===== config.mk =====
export PLATFORM = asap7
export DESIGN_NAME = alu_exec_unit
export DESIGN_NICKNAME = d
export VERILOG_FILES = /design/src/rtl/alu_exec_unit.sv
export SDC_FILE = /design/constraint.sdc
export NUM_CORES = 1
export LEC_CHECK = 0
export ABC_AREA = 1
export BUFFER_PORTS_ARGS = -buffer_cell BUFx2_ASAP7_75t_R
export CORE_MARGIN = 1
export CORE_UTILIZATION = 67
export CORNER = WC
export CTS_CLUSTER_DIAMETER = 10
export DETAILED_ROUTE_END_ITERATION = 10
export PLACE_DENSITY = 0.9
export SETUP_SLACK_MARGIN = 50.0
export SLEW_MARGIN = 20
export SYNTH_ARGS = -nofsm -noshare
export SYNTH_HDL_FRONTEND = slang
export SYNTH_SLANG_ARGS = --single-unit

===== constraint.sdc =====
# times in ps, capacitances in fF
create_clock -name clk -period 1690 [get_ports clk]
set_clock_uncertainty 10 [all_clocks]
set_input_delay 338 -clock clk [delete_from_list [all_inputs] [get_ports clk]]
set_output_delay 338 -clock clk [all_outputs]
set_load 5 [all_outputs]

===== src/rtl/alu_exec_unit.sv =====
// Execute-stage ALU: single-cycle logic/add/sub, iterative shifts (SHIFT_STEP bits per cycle),
// valid/ready on both sides with a registered result and zero flag.
module alu_exec_unit #(
  parameter int unsigned XLEN       = 32,
  parameter int unsigned SHIFT_STEP = 1
) (
  input  logic            clk,
  input  logic            rst_n,
  input  logic            flush,
  input  logic            in_valid,
  output logic            in_ready,
  input  logic [3:0]      alu_ctrl,
  input  logic [XLEN-1:0] op_a,
  input  logic [XLEN-1:0] op_b,
  output logic            out_valid,
  input  logic            out_ready,
  output logic [XLEN-1:0] result,
  output logic            zero,
  output logic            illegal,
  output logic            busy
);

  localparam int unsigned SW = $clog2(XLEN);
  localparam logic [SW-1:0] StepW = SW'(SHIFT_STEP);

  localparam logic [3:0] CtrlAnd = 4'b0000;
  localparam logic [3:0] CtrlOr  = 4'b0001;
  localparam logic [3:0] CtrlAdd = 4'b0010;
  localparam logic [3:0] CtrlSub = 4'b0110;
  localparam logic [3:0] CtrlSll = 4'b1000;
  localparam logic [3:0] CtrlSrl = 4'b1001;
  localparam logic [3:0] CtrlSra = 4'b1010;

  generate
    if (SHIFT_STEP < 1 || SHIFT_STEP > XLEN / 2 || (SHIFT_STEP & (SHIFT_STEP - 1)) != 0) begin : g_bad_step
      $error("SHIFT_STEP must be a power of two in 1..XLEN/2");
    end
  endgenerate

  typedef enum logic [1:0] {StIdle, StShift, StDone} state_e;
  typedef enum logic [1:0] {ShSll, ShSrl, ShSra} shop_e;

  state_e          r_state, w_state_nxt;
  shop_e           r_shop, w_shop_nxt;
  logic [XLEN-1:0] r_result, w_result_nxt;
  logic [SW-1:0]   r_remaining, w_remaining_nxt;
  logic            r_zero;
  logic            r_illegal, w_illegal_nxt;
  logic            w_load;
  logic            w_accept;
  logic [SW-1:0]   w_shamt;
  logic [SW-1:0]   w_step;
  logic [SW-1:0]   w_rem_after;
  logic [XLEN-1:0] w_shifted;

  assign w_accept  = in_valid && in_ready;
  assign w_shamt   = op_b[SW-1:0];
  assign in_ready  = (r_state == StIdle) && !flush;
  assign out_valid = (r_state == StDone) && !flush;
  assign busy      = (r_state != StIdle);
  assign result    = r_result;
  assign zero      = r_zero;
  assign illegal   = r_illegal;

  // Each SHIFT cycle moves by min(SHIFT_STEP, remaining).
  always_comb begin
    w_step      = (r_remaining < StepW) ? r_remaining : StepW;
    w_rem_after = r_remaining - w_step;
    w_shifted   = r_result;
    unique case (r_shop)
      ShSll:   w_shifted = r_result << w_step;
      ShSrl:   w_shifted = r_result >> w_step;
      ShSra:   w_shifted = $unsigned($signed(r_result) >>> w_step);
      default: w_shifted = r_result;
    endcase
  end

  always_comb begin
    w_state_nxt     = r_state;
    w_shop_nxt      = r_shop;
    w_result_nxt    = r_result;
    w_remaining_nxt = r_remaining;
    w_illegal_nxt   = r_illegal;
    w_load          = 1'b0;

    case (r_state)
      StIdle: begin
        if (w_accept) begin
          w_load        = 1'b1;
          w_illegal_nxt = 1'b0;
          w_state_nxt   = StDone;
          case (alu_ctrl)
            CtrlAnd: w_result_nxt = op_a & op_b;
            CtrlOr:  w_result_nxt = op_a | op_b;
            CtrlAdd: w_result_nxt = op_a + op_b;
            CtrlSub: w_result_nxt = op_a - op_b;
            CtrlSll, CtrlSrl, CtrlSra: begin
              w_result_nxt    = op_a;
              w_remaining_nxt = w_shamt;
              w_shop_nxt      = (alu_ctrl == CtrlSll) ? ShSll :
                                (alu_ctrl == CtrlSrl) ? ShSrl : ShSra;
              if (w_shamt != '0) w_state_nxt = StShift;
            end
            default: begin
              w_result_nxt  = '0;
              w_illegal_nxt = 1'b1;
            end
          endcase
        end
      end
      StShift: begin
        w_load          = 1'b1;
        w_result_nxt    = w_shifted;
        w_remaining_nxt = w_rem_after;
        if (w_rem_after == '0) w_state_nxt = StDone;
      end
      StDone: begin
        if (out_ready) w_state_nxt = StIdle;
      end
      default: w_state_nxt = StIdle;
    endcase

    if (flush) w_state_nxt = StIdle;
  end

  always_ff @(posedge clk or negedge rst_n) begin
    if (!rst_n) begin
      r_state     <= StIdle;
      r_shop      <= ShSll;
      r_result    <= '0;
      r_remaining <= '0;
      r_zero      <= 1'b0;
      r_illegal   <= 1'b0;
    end else begin
      r_state     <= w_state_nxt;
      r_shop      <= w_shop_nxt;
      r_remaining <= w_remaining_nxt;
      r_illegal   <= w_illegal_nxt;
      // zero tracks result only when result itself is written.
      if (w_load) begin
        r_result <= w_result_nxt;
        r_zero   <= (w_result_nxt == '0);
      end
    end
  end

endmodule


===== asap7_excerpts/config.mk =====
# Some lines of asap7/config.mk
# The design's config.mk overrides what is set with ?=.
export DONT_USE_CELLS          = *x1p*_ASAP7* *xp*_ASAP7*
export DONT_USE_CELLS          += SDF* ICG*
export IO_PLACER_H             ?= M4
export IO_PLACER_V             ?= M5
export PLACE_DENSITY ?= 0.60
export MIN_ROUTING_LAYER       ?= M2
export MIN_CLK_ROUTING_LAYER   ?= M4
export MAX_ROUTING_LAYER       ?= M7

===== asap7_excerpts/tech.lef =====
# Some lines of asap7/lef/asap7_tech_1x_201209.lef
LAYER M2
  TYPE ROUTING ;
  DIRECTION HORIZONTAL ;
  WIDTH 0.018 ;
  PITCH 0.045 0.036 ;
END M2
LAYER M3
  TYPE ROUTING ;
  DIRECTION VERTICAL ;
  PITCH 0.036 ;
  WIDTH 0.018 ;
END M3
LAYER M4
  TYPE ROUTING ;
  DIRECTION HORIZONTAL ;
  PITCH 0.048 ;
  WIDTH 0.024 ;
END M4
LAYER M5
  TYPE ROUTING ;
  DIRECTION VERTICAL ;
  PITCH 0.048 ;
  WIDTH 0.024 ;
END M5
LAYER M6
  TYPE ROUTING ;
  DIRECTION HORIZONTAL ;
  PITCH 0.064 ;
  WIDTH 0.032 ;
END M6
LAYER M7
  TYPE ROUTING ;
  DIRECTION VERTICAL ;
  PITCH 0.064 ;
  WIDTH 0.032 ;
  TYPE ROUTING ;
  DIRECTION VERTICAL ;
END M7
# Some lines of asap7/lef/asap7sc7p5t_28_R_1x_220121a.lef
SITE asap7sc7p5t
  CLASS CORE ;
  SIZE 0.054 BY 0.270 ;
END asap7sc7p5t

===== asap7_excerpts/setRC.tcl =====
# Some lines of asap7/setRC.tcl
# kohm/um and fF/um, for estimates until the routed wires are extracted.
set_layer_rc -layer M2 -resistance 4.62311E-02 -capacitance 1.84542E-01
set_layer_rc -layer M3 -resistance 3.63251E-02 -capacitance 1.53955E-01
set_layer_rc -layer M4 -resistance 2.03083E-02 -capacitance 1.89434E-01
set_layer_rc -layer M5 -resistance 1.93005E-02 -capacitance 1.71593E-01
set_layer_rc -layer M6 -resistance 1.18619E-02 -capacitance 1.76146E-01
set_layer_rc -layer M7 -resistance 1.25311E-02 -capacitance 1.47030E-01
set_wire_rc -signal -resistance 3.23151E-02 -capacitance 1.73323E-01
set_wire_rc -clock -resistance 5.13971E-02 -capacitance 1.44549E-01

===== asap7_excerpts/cells.lib =====
/* An excerpt, not the whole library; the values are those that the flow read. Cells: for some kinds
   of gate, the type with the most instances after synthesis of run 1. Some cells of the worst setup
   path after synthesis of run 1 are included. Delay tables are given for some arcs of that path,
   cut to the rows and columns near its slews and loads. All files have the units and conditions of
   the first. Everything else is left out. */
/* asap7/lib/NLDM/asap7sc7p5t_AO_RVT_SS_nldm_211120.lib.gz */
library (asap7sc7p5t_AO_RVT_SS_nldm_211120) {
  delay_model : table_lookup;
  capacitive_load_unit (1,ff);
  leakage_power_unit : "1pW";
  time_unit : "1ps";
  voltage_unit : "1V";
  nom_temperature : 100;
  nom_voltage : 0.63;
  operating_conditions (PVT_0P63V_100C) {
    process : 1;
    temperature : 100;
    voltage : 0.63;
  }
  lu_table_template (delay_template_7x7_x1) {
    variable_1 : input_net_transition;
    variable_2 : total_output_net_capacitance;
  }
  cell (AOI21x1_ASAP7_75t_R) {
    area : 0.11664;
    leakage_power () {
      value : 1808.77;
    }
    pin (Y) {
      direction : output;
      function : "(!A1 * !B) + (!A2 * !B)";
      max_capacitance : 23.04;
      timing () {
        related_pin : "A1";
        timing_sense : negative_unate;
        timing_type : combinational;
        cell_rise (delay_template_7x7_x1) {
          index_1 ("10, 20, 40, 80");
          index_2 ("0.72, 1.44");
          values ( \
            "15.7095, 20.5111", \
            "18.0804, 22.9073", \
            "21.5428, 27.2015", \
            "26.2221, 33.3225" \
          );
        }
      }
    }
    pin (A1) {
      direction : input;
      capacitance : 1.02945;
    }
    pin (A2) {
      direction : input;
      capacitance : 0.885352;
    }
    pin (B) {
      direction : input;
      capacitance : 1.06635;
    }
  }
}
/* asap7/lib/NLDM/asap7sc7p5t_INVBUF_RVT_SS_nldm_220122.lib.gz */
library (asap7sc7p5t_INVBUF_RVT_SS_nldm_211120) {
  lu_table_template (delay_template_7x7_x1) {
    variable_1 : input_net_transition;
    variable_2 : total_output_net_capacitance;
  }
  cell (INVx1_ASAP7_75t_R) {
    area : 0.04374;
    leakage_power () {
      value : 707.158;
    }
    pin (Y) {
      direction : output;
      function : "!A";
      max_capacitance : 46.08;
      timing () {
        related_pin : "A";
        timing_sense : negative_unate;
        timing_type : combinational;
        cell_rise (delay_template_7x7_x1) {
          index_1 ("20, 40, 80");
          index_2 ("0.72, 1.44, 2.88, 5.76, 11.52");
          values ( \
            "15.21, 20.0288, 29.3156, 47.7034, 84.4857", \
            "20.1677, 26.8262, 36.9058, 55.3468, 92.0173", \
            "26.7299, 36.0015, 49.924, 70.5385, 107.323" \
          );
        }
      }
    }
    pin (A) {
      direction : input;
      capacitance : 0.578766;
    }
  }
}
/* asap7/lib/NLDM/asap7sc7p5t_OA_RVT_SS_nldm_211120.lib.gz */
library (asap7sc7p5t_OA_RVT_SS_nldm_211120) {
  cell (OAI21x1_ASAP7_75t_R) {
    area : 0.11664;
    leakage_power () {
      value : 1909.21;
    }
    pin (Y) {
      direction : output;
      function : "(!A1 * !A2) + (!B)";
      max_capacitance : 46.08;
    }
    pin (A1) {
      direction : input;
      capacitance : 1.02824;
    }
    pin (A2) {
      direction : input;
      capacitance : 0.874367;
    }
    pin (B) {
      direction : input;
      capacitance : 1.16756;
    }
  }
}
/* asap7/lib/NLDM/asap7sc7p5t_SIMPLE_RVT_SS_nldm_211120.lib.gz */
library (asap7sc7p5t_SIMPLE_RVT_SS_nldm_211120) {
  lu_table_template (delay_template_7x7_x1) {
    variable_1 : input_net_transition;
    variable_2 : total_output_net_capacitance;
  }
  cell (NAND2x1_ASAP7_75t_R) {
    area : 0.08748;
    leakage_power () {
      value : 1019.9;
    }
    pin (Y) {
      direction : output;
      function : "(!A) + (!B)";
      max_capacitance : 46.08;
    }
    pin (A) {
      direction : input;
      capacitance : 0.924899;
    }
    pin (B) {
      direction : input;
      capacitance : 0.924444;
    }
  }
  cell (NAND3x1_ASAP7_75t_R) {
    area : 0.16038;
    pin (Y) {
      direction : output;
      function : "(!A) + (!B) + (!C)";
      max_capacitance : 46.08;
      timing () {
        related_pin : "B";
        timing_sense : negative_unate;
        timing_type : combinational;
        cell_fall (delay_template_7x7_x1) {
          index_1 ("20, 40, 80");
          index_2 ("1.44, 2.88");
          values ( \
            "19.2921, 25.5552", \
            "23.5777, 30.6529", \
            "29.51, 38.3222" \
          );
        }
      }
    }
    pin (A) {
      direction : input;
      capacitance : 1.2053;
    }
    pin (B) {
      direction : input;
      capacitance : 1.17111;
    }
    pin (C) {
      direction : input;
      capacitance : 1.11928;
    }
  }
  cell (NOR2x1_ASAP7_75t_R) {
    area : 0.08748;
    leakage_power () {
      value : 1352.53;
    }
    pin (Y) {
      direction : output;
      function : "(!A * !B)";
      max_capacitance : 46.08;
      timing () {
        related_pin : "A";
        timing_sense : negative_unate;
        timing_type : combinational;
        cell_rise (delay_template_7x7_x1) {
          index_1 ("20, 40, 80");
          index_2 ("0.72, 1.44, 2.88, 5.76");
          values ( \
            "18.4022, 23.1218, 32.4145, 50.7577", \
            "22.2957, 27.9085, 37.6717, 56.067", \
            "26.8562, 33.9783, 45.6601, 66.0198" \
          );
        }
      }
    }
    pin (A) {
      direction : input;
      capacitance : 0.940205;
    }
    pin (B) {
      direction : input;
      capacitance : 0.955654;
    }
  }
}

; Yosys cells after proc, flatten, opt, wreduce, memory -nomap -nowiden
; Index checks and enable logic that the tools add are counted.
[totals]
word_cells = 68
inputBits = 73
register_bits = 43
[classes]
bitwise = 2
add_sub_neg = 3
n_lt_le_gt_ge = 1
n_eq_ne = 15
muxes = 20
shift = 3
n_reduce_logical = 18
[ops]
columns = operator, count
row1 = $pmux 32 s5, 1
row2 = $pmux 32 s3, 1
row3 = $pmux 32 s2, 1
row4 = $add 32x32->32, 1
row5 = $and 32x32->32, 1
row6 = $logic_not 32->1, 1
row7 = $mux 32, 1
row8 = $or 32x32->32, 1
row9 = $shl 32x5->32, 1
row10 = $shr 32x5->32, 1
row11 = $sshr 32x5->32, 1
row12 = $sub 32x32->32, 1
row13 = $mux 2, 8
row14 = $mux 5, 3
row15 = $eq 4x4->1 const B, 3
row16 = $pmux 5 s2, 1
row17 = $ne 3x3->1 const B, 3
row18 = $reduce_and 3->1, 3
row19 = $reduce_or 7->1, 1
row20 = $pmux 2 s3, 1
row21 = $logic_not 5->1, 1
row22 = $lt 5x1->1 const B, 1
row23 = $reduce_bool 5->1, 1
row24 = $sub 5x5->5, 1
row25 = other kinds (16), 23

; Logic depth before layout (Yosys ltp)
; Gate-level depths: netlist of run 1.
[depth]
ltp_word = 7
depth_mapped = 23
mapped_depth_nobuf = 22

; Worst setup path before layout of run 1
; OpenSTA, ideal clock, no wires.
[synth_path]
path_type = input to register
start = in alu_ctrl[0]
end = reg r_zero, in the netlist zero
path_stages = 23
n_path_buf = 2
arrival_time_ps = 974.1
slack_ps = 669.3
path_cell_list = INVx2 -> NAND2x1 -> NOR2x1 -> BUFx6f -> BUFx3 -> NOR2x1 -> INVx1 -> AOI21x1 -> INVx1 -> NAND3x1 -> NAND2x1 -> NOR2x1 -> NAND2x1 -> NOR2x1 -> NAND2x1 -> NAND3x1 -> INVx1 -> NAND2x1 -> AOI21x1 -> OAI21x1 -> NOR2x1 -> NAND3x1 -> OAI21x1
[synth_via]
elab_chain_cells = 6
elab_cells_between_ends = 12
classes_between = 6 x eq/ne / 3 x mux / 3 x reduce/logical
[synth_lines]
columns = element, line
row1 = "start, declared", 12  ; input logic [3:0] alu_ctrl,
row2 = $eq 4x4->1, 92  ; case (alu_ctrl)
row3 = $reduce_or 3->1, 92
row4 = $pmux 32 s5 (*), 92
row5 = $mux 32 (*), 88  ; if (w_accept) begin
row6 = $pmux 32 s2 (*), 86  ; case (r_state)
row7 = $logic_not 32->1 (*), 142  ; r_zero <= (w_result_nxt == '0);
row8 = "end signal, assigned", 142
row9 = "end, declared", 47  ; logic r_zero;
; Mark *: on every way between the ends. The rest lies on a longest branch, timed or not.
; A chain may end at the register's enable or synchronous reset.

; Worst setup path after layout of run 1
; Same ends and word-level chain as after synthesis.

; Cells and area after synthesis of run 1, for the excerpt's cell types
[synth_cell_usage]
columns = lib_cell, count, total_area_um2
row1 = INVx1, 265, 11.591
row2 = NAND2x1, 179, 15.659
row3 = NOR2x1, 174, 15.222
row4 = AOI21x1, 167, 19.479
row5 = OAI21x1, 147, 17.146
row6 = NAND3x1, 50, 8.019
row7 = types not in the excerpt (39), 525, 69.824
row8 = total, 1507, 156.939

; Slew, load and delay along the worst setup path after synthesis of run 1
; OpenSTA, ideal clock, no wires.
[synth_launch]
path_type = input to register
input_arrival_ps = 338.0
[synth_path_arcs]
columns = lib_cell, pins, edges, in_slew_ps, load_cap_fF, arc_delay_ps, out_arrival_ps
row1 = INVx2, A to Y, fall to rise, 0.0, 5.11, 19.4, 357.4
row2 = NAND2x1, B to Y, rise to fall, 38.6, 2.44, 27.7, 385.1
row3 = NOR2x1, A to Y, fall to rise, 32.6, 2.77, 35.0, 420.1
row4 = BUFx6f, A to Y, rise to rise, 47.4, 9.85, 43.0, 463.1
row5 = BUFx3, A to Y, rise to rise, 30.1, 8.99, 48.1, 511.2
row6 = NOR2x1, A to Y, rise to fall, 48.5, 1.09, 28.1, 539.3
row7 = INVx1, A to Y, fall to rise, 27.1, 2.14, 27.1, 566.4
row8 = AOI21x1, A1 to Y, rise to fall, 37.0, 1.60, 25.2, 591.6
row9 = INVx1, A to Y, fall to rise, 30.2, 3.01, 34.0, 625.7
row10 = NAND3x1, A to Y, rise to fall, 49.0, 1.40, 23.7, 649.4
row11 = NAND2x1, A to Y, fall to rise, 29.4, 3.03, 39.1, 688.4
row12 = NOR2x1, B to Y, rise to fall, 55.3, 3.42, 41.6, 730.0
row13 = NAND2x1, B to Y, fall to rise, 48.0, 1.91, 34.8, 764.8
row14 = NOR2x1, B to Y, rise to fall, 41.1, 1.78, 28.0, 792.8
row15 = NAND2x1, A to Y, fall to rise, 30.9, 1.17, 27.2, 820.1
row16 = NAND3x1, B to Y, rise to fall, 31.0, 1.46, 21.7, 841.8
row17 = INVx1, A to Y, fall to rise, 25.4, 0.92, 18.1, 859.9
row18 = NAND2x1, B to Y, rise to fall, 21.2, 1.03, 15.5, 875.4
row19 = AOI21x1, A1 to Y, fall to rise, 21.1, 0.87, 19.3, 894.7
row20 = OAI21x1, A2 to Y, rise to fall, 26.6, 1.46, 19.8, 914.5
row21 = NOR2x1, A to Y, fall to rise, 29.1, 1.20, 23.6, 938.1
row22 = NAND3x1, A to Y, rise to fall, 28.5, 1.02, 17.4, 955.6
row23 = OAI21x1, A1 to Y, fall to rise, 21.0, 0.53, 18.6, 974.1
[synth_path_end]
arrival_time_ps = 974.1
t_required_ps = 1643.4
slack_ps = 669.3

==> run metrics, run 1 <==
M4 WL=579 µm; area grow syn2layout=5.86%; status=complete, no violations; CTS clk-pin slew, worst paths=between 30 and 40 ps; Synth warnings=1; Yosys reg bits=43; critical path's largest stage delay=101 ps; row count=56; detailed-route DRC error count=0; Die Y-Extent=around 17 µm; Post-CTS Resized=0; Crit Path Max Fanout=30; Port Buffers=~110; DRT Wirelength=3580 µm; DPL Wire Length=3070 µm; Num CTS Buffers=5; ANT cells=0; first-pass GRT wire length=5770 µm; grt total ovfl=0; Core Region=between 200 and 250 µm²; most frequent cells in the layout=INVx1 (264), NAND2x1 (179), NOR2x1 (174); maximum vdd drop=0.000851 V; final total power=about 260 µW; CTS tree=done; Setup crit start kind=input pin; Starting Density=0.682; WHS=80.7 ps; arrival time worst endpoint=1300 ps; DRT Pass-1 Iters=4; Pins Over Slew Limit=0; Max Cap Viol=0; mapped cell area=157 µm²; Mean Syn Cell Area=between 0.1 and 0.15 µm²; worst slew pin tran=249 ps; CTS Hold Buffers Added=0; post-CTS setup buffers=0; Clock Latency Late Sink=83 ps; total number of vias=13400; worst path cell trace=BUFx2 > INVx2 > NAND2x1 > NOR2x1 > BUFx3 > AOI21x1 > NOR2x1 > NAND3x1 > AOI21x1 > NOR2x1 > NOR2x1 > NAND2x1 > NOR2x1 > NAND2x1 > NAND3x1 > INVx1 > NAND2x1 > AOI21x1 > OAI21x1 > NOR2x1 > NAND3x1 > OAI21x1; final count of hold timing violations=0; Clock Path Buffers=2; crit-path most repeated cell=NOR2x1; Net Sw Power=approximately 130 µW; Die ar.=299 µm²; routability cong.=0.611; vias in the first global route=12000; critical path's slowest cell=BUFx2; Internal=120 µW; Finish-stage setup viols=0; ys async rst share=1.00; Period minus WS final=1257 ps; layout cell share with drive strength beyond 1=0.201; Root Buffer=BUFx4; Post-synth top flop=DFFASRHQNx1; register area share after synthesis=0.104; Die Wd=around 17 µm; WL M3=1790 µm; M2 WL=1160 µm; crit path kind=in2reg; Rel. slew slack=0.221; First DRT Iteration DRCs=293; NumNets Final=1682; Sink Count=43; GRT Resource Usage Total=0.144; Flop pwr share=0.190; largest net degree at the start of global routing=58; Static Leak=1570 nW; Routed WL per cell=2.08 µm; Netlist cell types=45; Net Sw Frac=0.523; H-tree levels=2; synthesized netlist cell count=about 1500; worst hold path type=reg2reg; Post-Route Setup TNS=0 ps; DR vias/cell=7.77; most common cell after layout, fill and taps aside=INVx1; remaining antenna violation count after routing=0; critical path capture point type=flop; Comb power frac=0.748; Pwr Density=1540 nW/µm²; Ports=110; Worst EP required=between 1500 and 2000 ps; RSZ-0062 raised after global routing=false; clock network fraction of total power=0.061; f_max=795 MHz; top layer in use=M5; post-route clock period utilization=0.744
-- cell families (layout without fill, tap and decap cells) --
| logic type | count (synthesis) | in the layout | share of synthesized area |
|---|---|---|---|
| AO/OA/AOI/OAI | 537 | 537 | 0.393 |
| AND/OR/NAND/NOR | 533 | 533 | 0.339 |
| buffers and inverters | 342 | 402 | 0.115 |
| flip-flops | 43 | 43 | 0.104 |
| XOR/XNOR | 27 | 27 | 0.0277 |
| adder cells (fa/ha/maj) | 24 | 24 | 0.0205 |
| other | 1 | 43 | 0.000279 |
-- flip-flops by register name (all words and copies together), names as in the netlist --
signal,cells
r_state,2
r_remaining,5
illegal,1
r_shop,2
zero,1
result,32
-- layer usage --
metal	vias up	GRT usage
M1	5127	-
M2	7030	0.352
M3	1137	0.299
M4	75	0.0244
M5	0	0.0191
M6	0	0
M7	-	0
-- power by group through the flow --
stage / registers, mW / clock network [mW] / logic (mW)
floorplan: 0.0472 / 0 / 0.163
global route: 0.0493 / 0.0165 / 0.200
finish: 0.0486 / 0.0157 / 0.191
global placement: 0.0487 / 0 / 0.187
CTS: 0.0484 / 0.0157 / 0.190
detailed placement: 0.0491 / 0 / 0.190
-- per-stage QoR --
step                      instance area (µm²)  worst slack (ps)  cells   util
final                                     166               433   1721  0.722
after global routing                      166               409   1721  0.722
after CTS                                 166               458   1719  0.720
after detailed placement                  165               368   1711  0.716
after global placement                    165               387   1711  0.716
after floorplan                           159               669   1549      -
-- synth_stat cells, types with 5 or more instances --
cell type | instances | area, µm²
OR3x1 | 6 | 0.525
NOR2x1 | 174 | 15.2
NAND3x1 | 50 | 8.02
AOI22x1 | 19 | 2.77
MAJx2 | 23 | 3.02
OA21x2 | 35 | 3.57
AO21x1 | 100 | 8.75
NOR2x2 | 9 | 1.31
AOI21x1 | 167 | 19.5
INVx1 | 265 | 11.6
XOR2x2 | 23 | 3.69
OR2x2 | 5 | 0.437
DFFASRHQNx1 | 43 | 16.3
AO221x1 | 31 | 4.52
OA22x2 | 7 | 1.02
OA211x2 | 12 | 1.40
AND2x2 | 53 | 4.64
AND3x1 | 17 | 1.49
OAI21x1 | 147 | 17.1
INVx2 | 6 | 0.350
NAND2x2 | 12 | 1.75
BUFx2 | 50 | 3.65
AO22x1 | 6 | 0.787
NAND2x1 | 179 | 15.7
BUFx6f | 5 | 0.729
BUFx3 | 8 | 0.700
NOR3x1 | 20 | 3.21
-- critical path: cells and delay by family --
family | cells | cell delay, ps
buf+inv | 4 | 280
simple gates | 13 | 478
compound gates | 5 | 176
-- path summary, 6_finish.rpt --
kind	cells after the start	slack [ps]	start	to
worst max register to register	20	775	r_state[1]	zero
worst max-delay path	22	433	alu_ctrl[0]	zero
max in group asynchronous	4	1243	rst_n	result[28]
worst min-delay path	1	81	r_remaining[3]	r_remaining[3]
min in group asynchronous	1	237	rst_n	result[0]
worst min register to register	1	81	r_remaining[3]	r_remaining[3]
-- layout make-up --
cell class              instances  area, µm²
clock buffers                   7      0.889
inverters                     271       12.0
flip-flops and latches         43       16.3
multi-input cells            1121        123
tie cells                      43       1.88
clock inverters                 1     0.0729
fillers                      1156       64.1
repair buffers                123       9.26
well taps                     112       3.27
Power figures use the tool's default switching activity.
==> run 2: changes to the inputs <==
Settings changed: CORE_UTILIZATION 67 to 56, PLACE_DENSITY 0.9 to 0.8.
Clock period 1690 ps to 1059 ps, I/O delays scaled along.
==> run 2 against run 1 <==
Effect of this change: flip-flop and latch count did not move; die area is 17% higher; register-to-register slack got worse by 520 ps; clock power increased by 50%; power rose by 59%.
==> run metrics, run 2 (synthesis gave the netlist of run 1 again) <==
status=complete, no violations; Sink Count=43 (unchanged); Pins Over Slew Limit=0 (unchanged); largest net degree at the start of global routing=69 (+19%); Clock Path Buffers=2 (unchanged); vias in the first global route=12000 (-0.017%); GRT Resource Usage Total=0.129 (-0.0145); DPL Wire Length=3180 µm (+3.4%); layout cell share with drive strength beyond 1=0.203 (+0.00198); Period minus WS final=936 ps; Routed WL per cell=2.15 µm (+3.1%); Setup crit start kind=input pin; CP delay by family, top=simple AND/OR/NAND/NOR gates; Num CTS Buffers=5 (unchanged); remaining antenna violation count after routing=0 (unchanged); most common cell after layout, fill and taps aside=INVx1; Die ar.=351 µm² (+17%); Static Leak=1580 nW (+0.35%); Ports=110 (unchanged); worst path cell trace=BUFx2 > INVx1 > NOR2x1 > NAND2x2 > BUFx6f > NAND2x1 > NAND3x2 > NAND2x1 > AOI21x1 > NOR2x2 > NAND2x1 > NOR2x1 > NAND2x1 > NOR2x1 > NAND2x1 > NAND2x1 > AOI21x1 > AOI21x1 > OAI21x1 > NOR2x1 > NAND3x1 > OAI21x1; Die Y-Extent=18.7 µm (+8.3%); CTS clk-pin slew, worst paths=38 ps (about the same); arrival time worst endpoint=1001 ps (-299 ps); H-tree levels=2 (unchanged); Fillers=1543 (+33%); Root Buffer=BUFx4; area grow syn2layout=6.14%; Max Cap Viol=0 (unchanged); Starting Density=0.571 (-0.111); Finish-stage setup viols=0 (unchanged); Die Wd=18.7 µm (+8.3%); CTS tree=done; maximum vdd drop=0.00195 V (+130%); total number of vias=13200 (-1.2%); Port Buffers=109 (unchanged); DR vias/cell=7.61 (-2.0%); f_max=1070 MHz; critical path capture point type=flop; crit-path most repeated cell=NAND2x1; Core Region=275 µm² (+19%); DRT Wirelength=3720 µm (+3.9%); multi-input logic area=123 µm² (unchanged); Reg area=16.3 µm² (unchanged); Post-CTS Resized=0 (unchanged); post-route clock period utilization=0.884; critical path's largest stage delay=64 ps (-37 ps); Post-Route Setup TNS=0 ps (unchanged); First DRT Iteration DRCs=295 (+0.68%); Crit Path Max Fanout=12 (-60%); worst hold path type=reg2reg; ANT cells=0 (unchanged); final core utilization=0.606 (-0.115); RSZ-0062 raised after global routing=false; Rel. slew slack=0.282 (+0.0612); Pwr Density=2440 nW/µm² (+58%); sum of buffers and inverters on the critical path=3 (-1); Clock Latency Late Sink=84 ps (about the same); most frequent cells in the layout=INVx1 (264), NAND2x1 (179), NOR2x1 (174); grt total ovfl=0 (unchanged); final count of hold timing violations=0 (unchanged); CTS Hold Buffers Added=0 (unchanged); NumNets Final=1686 (+0.24%); row count=61 (+8.9%); post-CTS setup buffers=0 (unchanged); max reg flops=32 (unchanged); Worst EP required=1124 ps (-609 ps); DRT Pass-1 Iters=4 (unchanged); first-pass GRT wire length=5910 µm (+2.4%); detailed-route DRC error count=0 (unchanged); routability cong.=0.607 (-0.70%); critical path's slowest cell=NAND3x2; worst slew pin tran=230 ps (-19.6 ps); crit path kind=in2reg
[run 2: cell types whose count changed in the layout (fill, tap and decap cells not counted)]
cell / previous run / this run
INVx4: 0 / 1
BUFx3: 2 / 0
BUFx8: 1 / 0
BUFx5: 0 / 2
BUFx2: 119 / 124
INVx3: 1 / 0
BUFx10: 3 / 1
BUFx6f: 0 / 2
[run 2: layer usage]
layer | routed length, µm | part of all wire | global-route usage | vias up
M1 | - | - | - | 5135
M2 | 1320 | 0.35 | 0.318 | 6997
M3 | 1850 | 0.50 | 0.268 | 1002
M4 | 473 | 0.13 | 0.0168 | 73
M5 | 88 | 0.024 | 0.0215 | 0
M6 | 0 | 0 | 0 | 0
M7 | 0 | 0 | 0 | -
[run 2: final cells by class]
type,instances,share of cell area
clock buffers,7,0.00473
clock inverters,1,0.000525
inverters,271,0.0718
multi-input cells,1121,0.735
flip-flops and latches,43,0.0979
well taps,122,0.0214
tie cells,43,0.0113
repair buffers,127,0.0570
[run 2: worst reg2reg max path, stage by stage, from the launching register on]
cell	delay, ps
DFFASRHQNx1	177
AND2x2	69
AND3x1	89
NOR2x1	64
INVx1	49
NAND2x1	24
INVx1	17
OAI21x1	20
NAND2x1	25
NOR3x1	23
NAND2x1	22
NOR2x1	20
NAND2x1	21
NOR2x1	22
NAND2x1	24
NOR2x1	24
NAND3x1	25
NOR2x1	26
NAND3x1	26
OAI21x1	19
[run 2: power by group]
part	switching [mW]	total (mW)	leakage [nW]	internal, mW
Clock	0.0126	0.0235	14.9	0.0109
Combinational	0.184	0.305	1470	0.119
Sequential	0.0177	0.0778	99.3	0.0600
[run 2: per-stage QoR]
| stage | power (mW) | cell area [µm²] | std cells | hold slack [ps] | setup WS [ps] |
|---|---|---|---|---|---|
| global placement | 0.378 | 166 | 1727 | 78.9 | 59.9 |
| floorplan | 0.335 | 159 | 1549 | 73.8 | 164 |
| finish | 0.406 | 167 | 1735 | 82.4 | 123 |
| CTS | 0.406 | 167 | 1735 | 82.3 | 132 |
| global route | 0.423 | 167 | 1735 | 85.9 | 96.5 |
| detailed placement | 0.382 | 166 | 1727 | 82.8 | 46.8 |
[run 2: final timing paths]
kind	start	to	slack, ps	cells after the start
worst min register to register	r_remaining[3]	r_remaining[3]	82	1
worst max-delay path	alu_ctrl[1]	zero	123	22
worst max register to register	r_state[1]	zero	257	19
max in group asynchronous	rst_n	result[30]	751	2
worst min-delay path	r_remaining[3]	r_remaining[3]	82	1
min in group asynchronous	rst_n	result[0]	114	1
==> run 3: changes to the inputs <==
--- a/config.mk
+++ b/config.mk
@@ -15,3 +15,3 @@
 export PLACE_DENSITY = 0.8
-export SETUP_SLACK_MARGIN = 50.0
+export SETUP_SLACK_MARGIN = 5.0
 export SLEW_MARGIN = 20
==> constraint.sdc (replaced) <==
# times in ps, capacitances in fF
create_clock -name clk -period 1059 [get_ports clk]
set_clock_uncertainty 10 [all_clocks]
set_input_delay 52.95 -clock clk [delete_from_list [all_inputs] [get_ports clk]]
set_output_delay 52.95 -clock clk [all_outputs]
set_load 5 [all_outputs]
==> run 3 against run 2 <==
Effect of this change: critical path depth is 7 lower; die area stayed put; highest routed layer unchanged; power is 0.27% higher; clock-buffer cell count stayed put; maximum frequency is 4.1% higher; critical path type is now reg2reg; global-route usage is 0.054 points lower; sequential power hardly changed; flip-flop and latch count stayed put; register-to-register slack worse by 97 ps.
==> run metrics, run 3 (synthesis gave the netlist of run 1 again) <==
status=complete, no violations; Pwr Density=2440 nW/µm² (+0.23%); largest net degree at the start of global routing=57 (-17%); crit path kind=reg2reg; Clock Path Buffers=2 (unchanged); detailed-route DRC error count=0 (unchanged); critical path's largest stage delay=171 ps (+107 ps); area grow syn2layout=6.19% (about the same); Period minus WS final=899 ps (-36.5 ps); most common cell after layout, fill and taps aside=INVx1; critical path capture point type=flop; Post-CTS Resized=0 (unchanged); final instance area=167 µm² (about the same); H-tree levels=2 (unchanged); routability cong.=0.581 (-4.2%); Die Y-Extent=18.7 µm (unchanged); Max Cap Viol=0 (unchanged); f_max=1110 MHz (+4.1%); worst setup margin=160 ps (+36.5 ps); multi-input logic area=123 µm² (unchanged); Port Buffers=109 (unchanged); Rel. slew slack=0.267 (-0.0151); First DRT Iteration DRCs=251 (-15%); ANT cells=0 (unchanged); Root Buffer=BUFx4; worst hold path type=in2reg; Clock Latency Late Sink=84 ps (about the same); cell count after placement=1723 (-0.23%); first-pass GRT wire length=5850 µm (-1.0%); critical path's slowest cell=DFFASRHQNx1; total number of vias=13300 (+0.71%); post-placement setup slack=164 ps (+117 ps); Static Leak=1580 nW (+0.13%); GRT Resource Usage Total=0.129 (-0.000541); maximum vdd drop=0.00178 V (-8.7%); RSZ-0062 raised after global routing=false; CTS tree=done; Finish-stage setup viols=0 (unchanged); Reg area=16.3 µm² (unchanged); row count=61 (unchanged); Post-Route Setup TNS=0 ps (unchanged); final core utilization=0.606 (about the same); DRT Wirelength=3710 µm (-0.40%); Setup crit start kind=flop; Pins Over Slew Limit=0 (unchanged); crit-path most repeated cell=NOR2x1; Routed WL per cell=2.14 µm (-0.35%); remaining antenna violation count after routing=0 (unchanged); grt total ovfl=0 (unchanged); Ports=110 (unchanged); worst path cell trace=AND2x2 > AND3x1 > INVx2 > BUFx2 > AO21x1 > OAI21x1 > NOR2x1 > NAND2x1 > NOR2x1 > NAND2x1 > NOR2x1 > NAND3x1 > NOR2x1 > NAND3x1 > OAI21x1; final count of hold timing violations=0 (unchanged); NumNets Final=1685 (-0.059%); Starting Density=0.571 (unchanged); DRT Pass-1 Iters=4 (unchanged); post-route clock period utilization=0.849 (-0.0345); Non-Filler Instances=1734 (-0.058%); CTS clk-pin slew, worst paths=39 ps (about the same); vias in the first global route=12000 (+0.0083%); Die Wd=18.7 µm (unchanged); DR vias/cell=7.67 (+0.77%); arrival time worst endpoint=966 ps (-35 ps); Sink Count=43 (unchanged); placed instance area=165 µm² (-0.14%); Die ar.=351 µm² (unchanged); Worst EP required=1126 ps (+2 ps); Fillers=1532 (-0.71%); Num CTS Buffers=5 (unchanged); worst slew pin tran=235 ps (+4.82 ps); most frequent cells in the layout=INVx1 (264), NAND2x1 (179), NOR2x1 (174); Crit Path Max Fanout=34 (+22); layout cell share with drive strength beyond 1=0.203 (-0.000494); max reg flops=32 (unchanged); DPL Wire Length=3200 µm (+0.87%); Core Region=275 µm² (unchanged)
run 3: cell type report:
| type | count | share of cell area |
|---|---|---|
| inverter | 271 | 0.0717 |
| tap | 122 | 0.0213 |
| clock inverter | 1 | 0.000437 |
| clock buffer | 7 | 0.00534 |
| tie | 43 | 0.0113 |
| sequential | 43 | 0.0978 |
| timing repair buffer | 126 | 0.0569 |
| multi-input combinational | 1121 | 0.735 |
run 3: repair_timing:
action / in CTS / in global routing
endpoints found under the hold margin: 19 / 0
hold buffers: 3 / 0
setup buffers: 0 / 0
run 3: path summary, 6_finish.rpt:
path                                     start              to  slack, ps  cells after the start
worst min register to register  r_remaining[3]  r_remaining[3]         81                      1
worst max register to register      r_state[1]            zero        160                     15
worst max-delay path                r_state[1]            zero        160                     15
worst min-delay path               alu_ctrl[0]       r_shop[0]         11                      3
max in group asynchronous                rst_n      result[18]        874                      4
min in group asynchronous                rst_n      result[20]         14                      3
run 3: worst max-delay path: cells and delay by family (launching register included):
family	cells	cell delay, ps
AO/OA/AOI/OAI	3	108
flip-flops	1	171
AND/OR/NAND/NOR	10	365
buffers and inverters	2	203
run 3: stage by stage:
stage	hold slack, ps	power [mW]
finish	11.2	0.407
global route	7.13	0.424
CTS	6.36	0.407
detailed placement	71.4	0.382
global placement	71.6	0.378
floorplan	14.7	0.335
run 3: layer usage:
layer | vias to the layer above | wire, µm | share of wire | track usage
M7 | - | 0 | 0 | 0
M6 | 0 | 0 | 0 | 0
M5 | 0 | 99 | 0.027 | 0.0227
M4 | 78 | 449 | 0.12 | 0.0179
M3 | 940 | 1850 | 0.50 | 0.270
M2 | 7150 | 1310 | 0.35 | 0.312
M1 | 5133 | - | - | -
run 3: where the power goes:
| group | switching (mW) | internal, mW |
|---|---|---|
| Combinational | 0.184 | 0.119 |
| Sequential | 0.0177 | 0.0600 |
| Clock | 0.0125 | 0.0126 |
| Total | 0.214 | 0.192 |
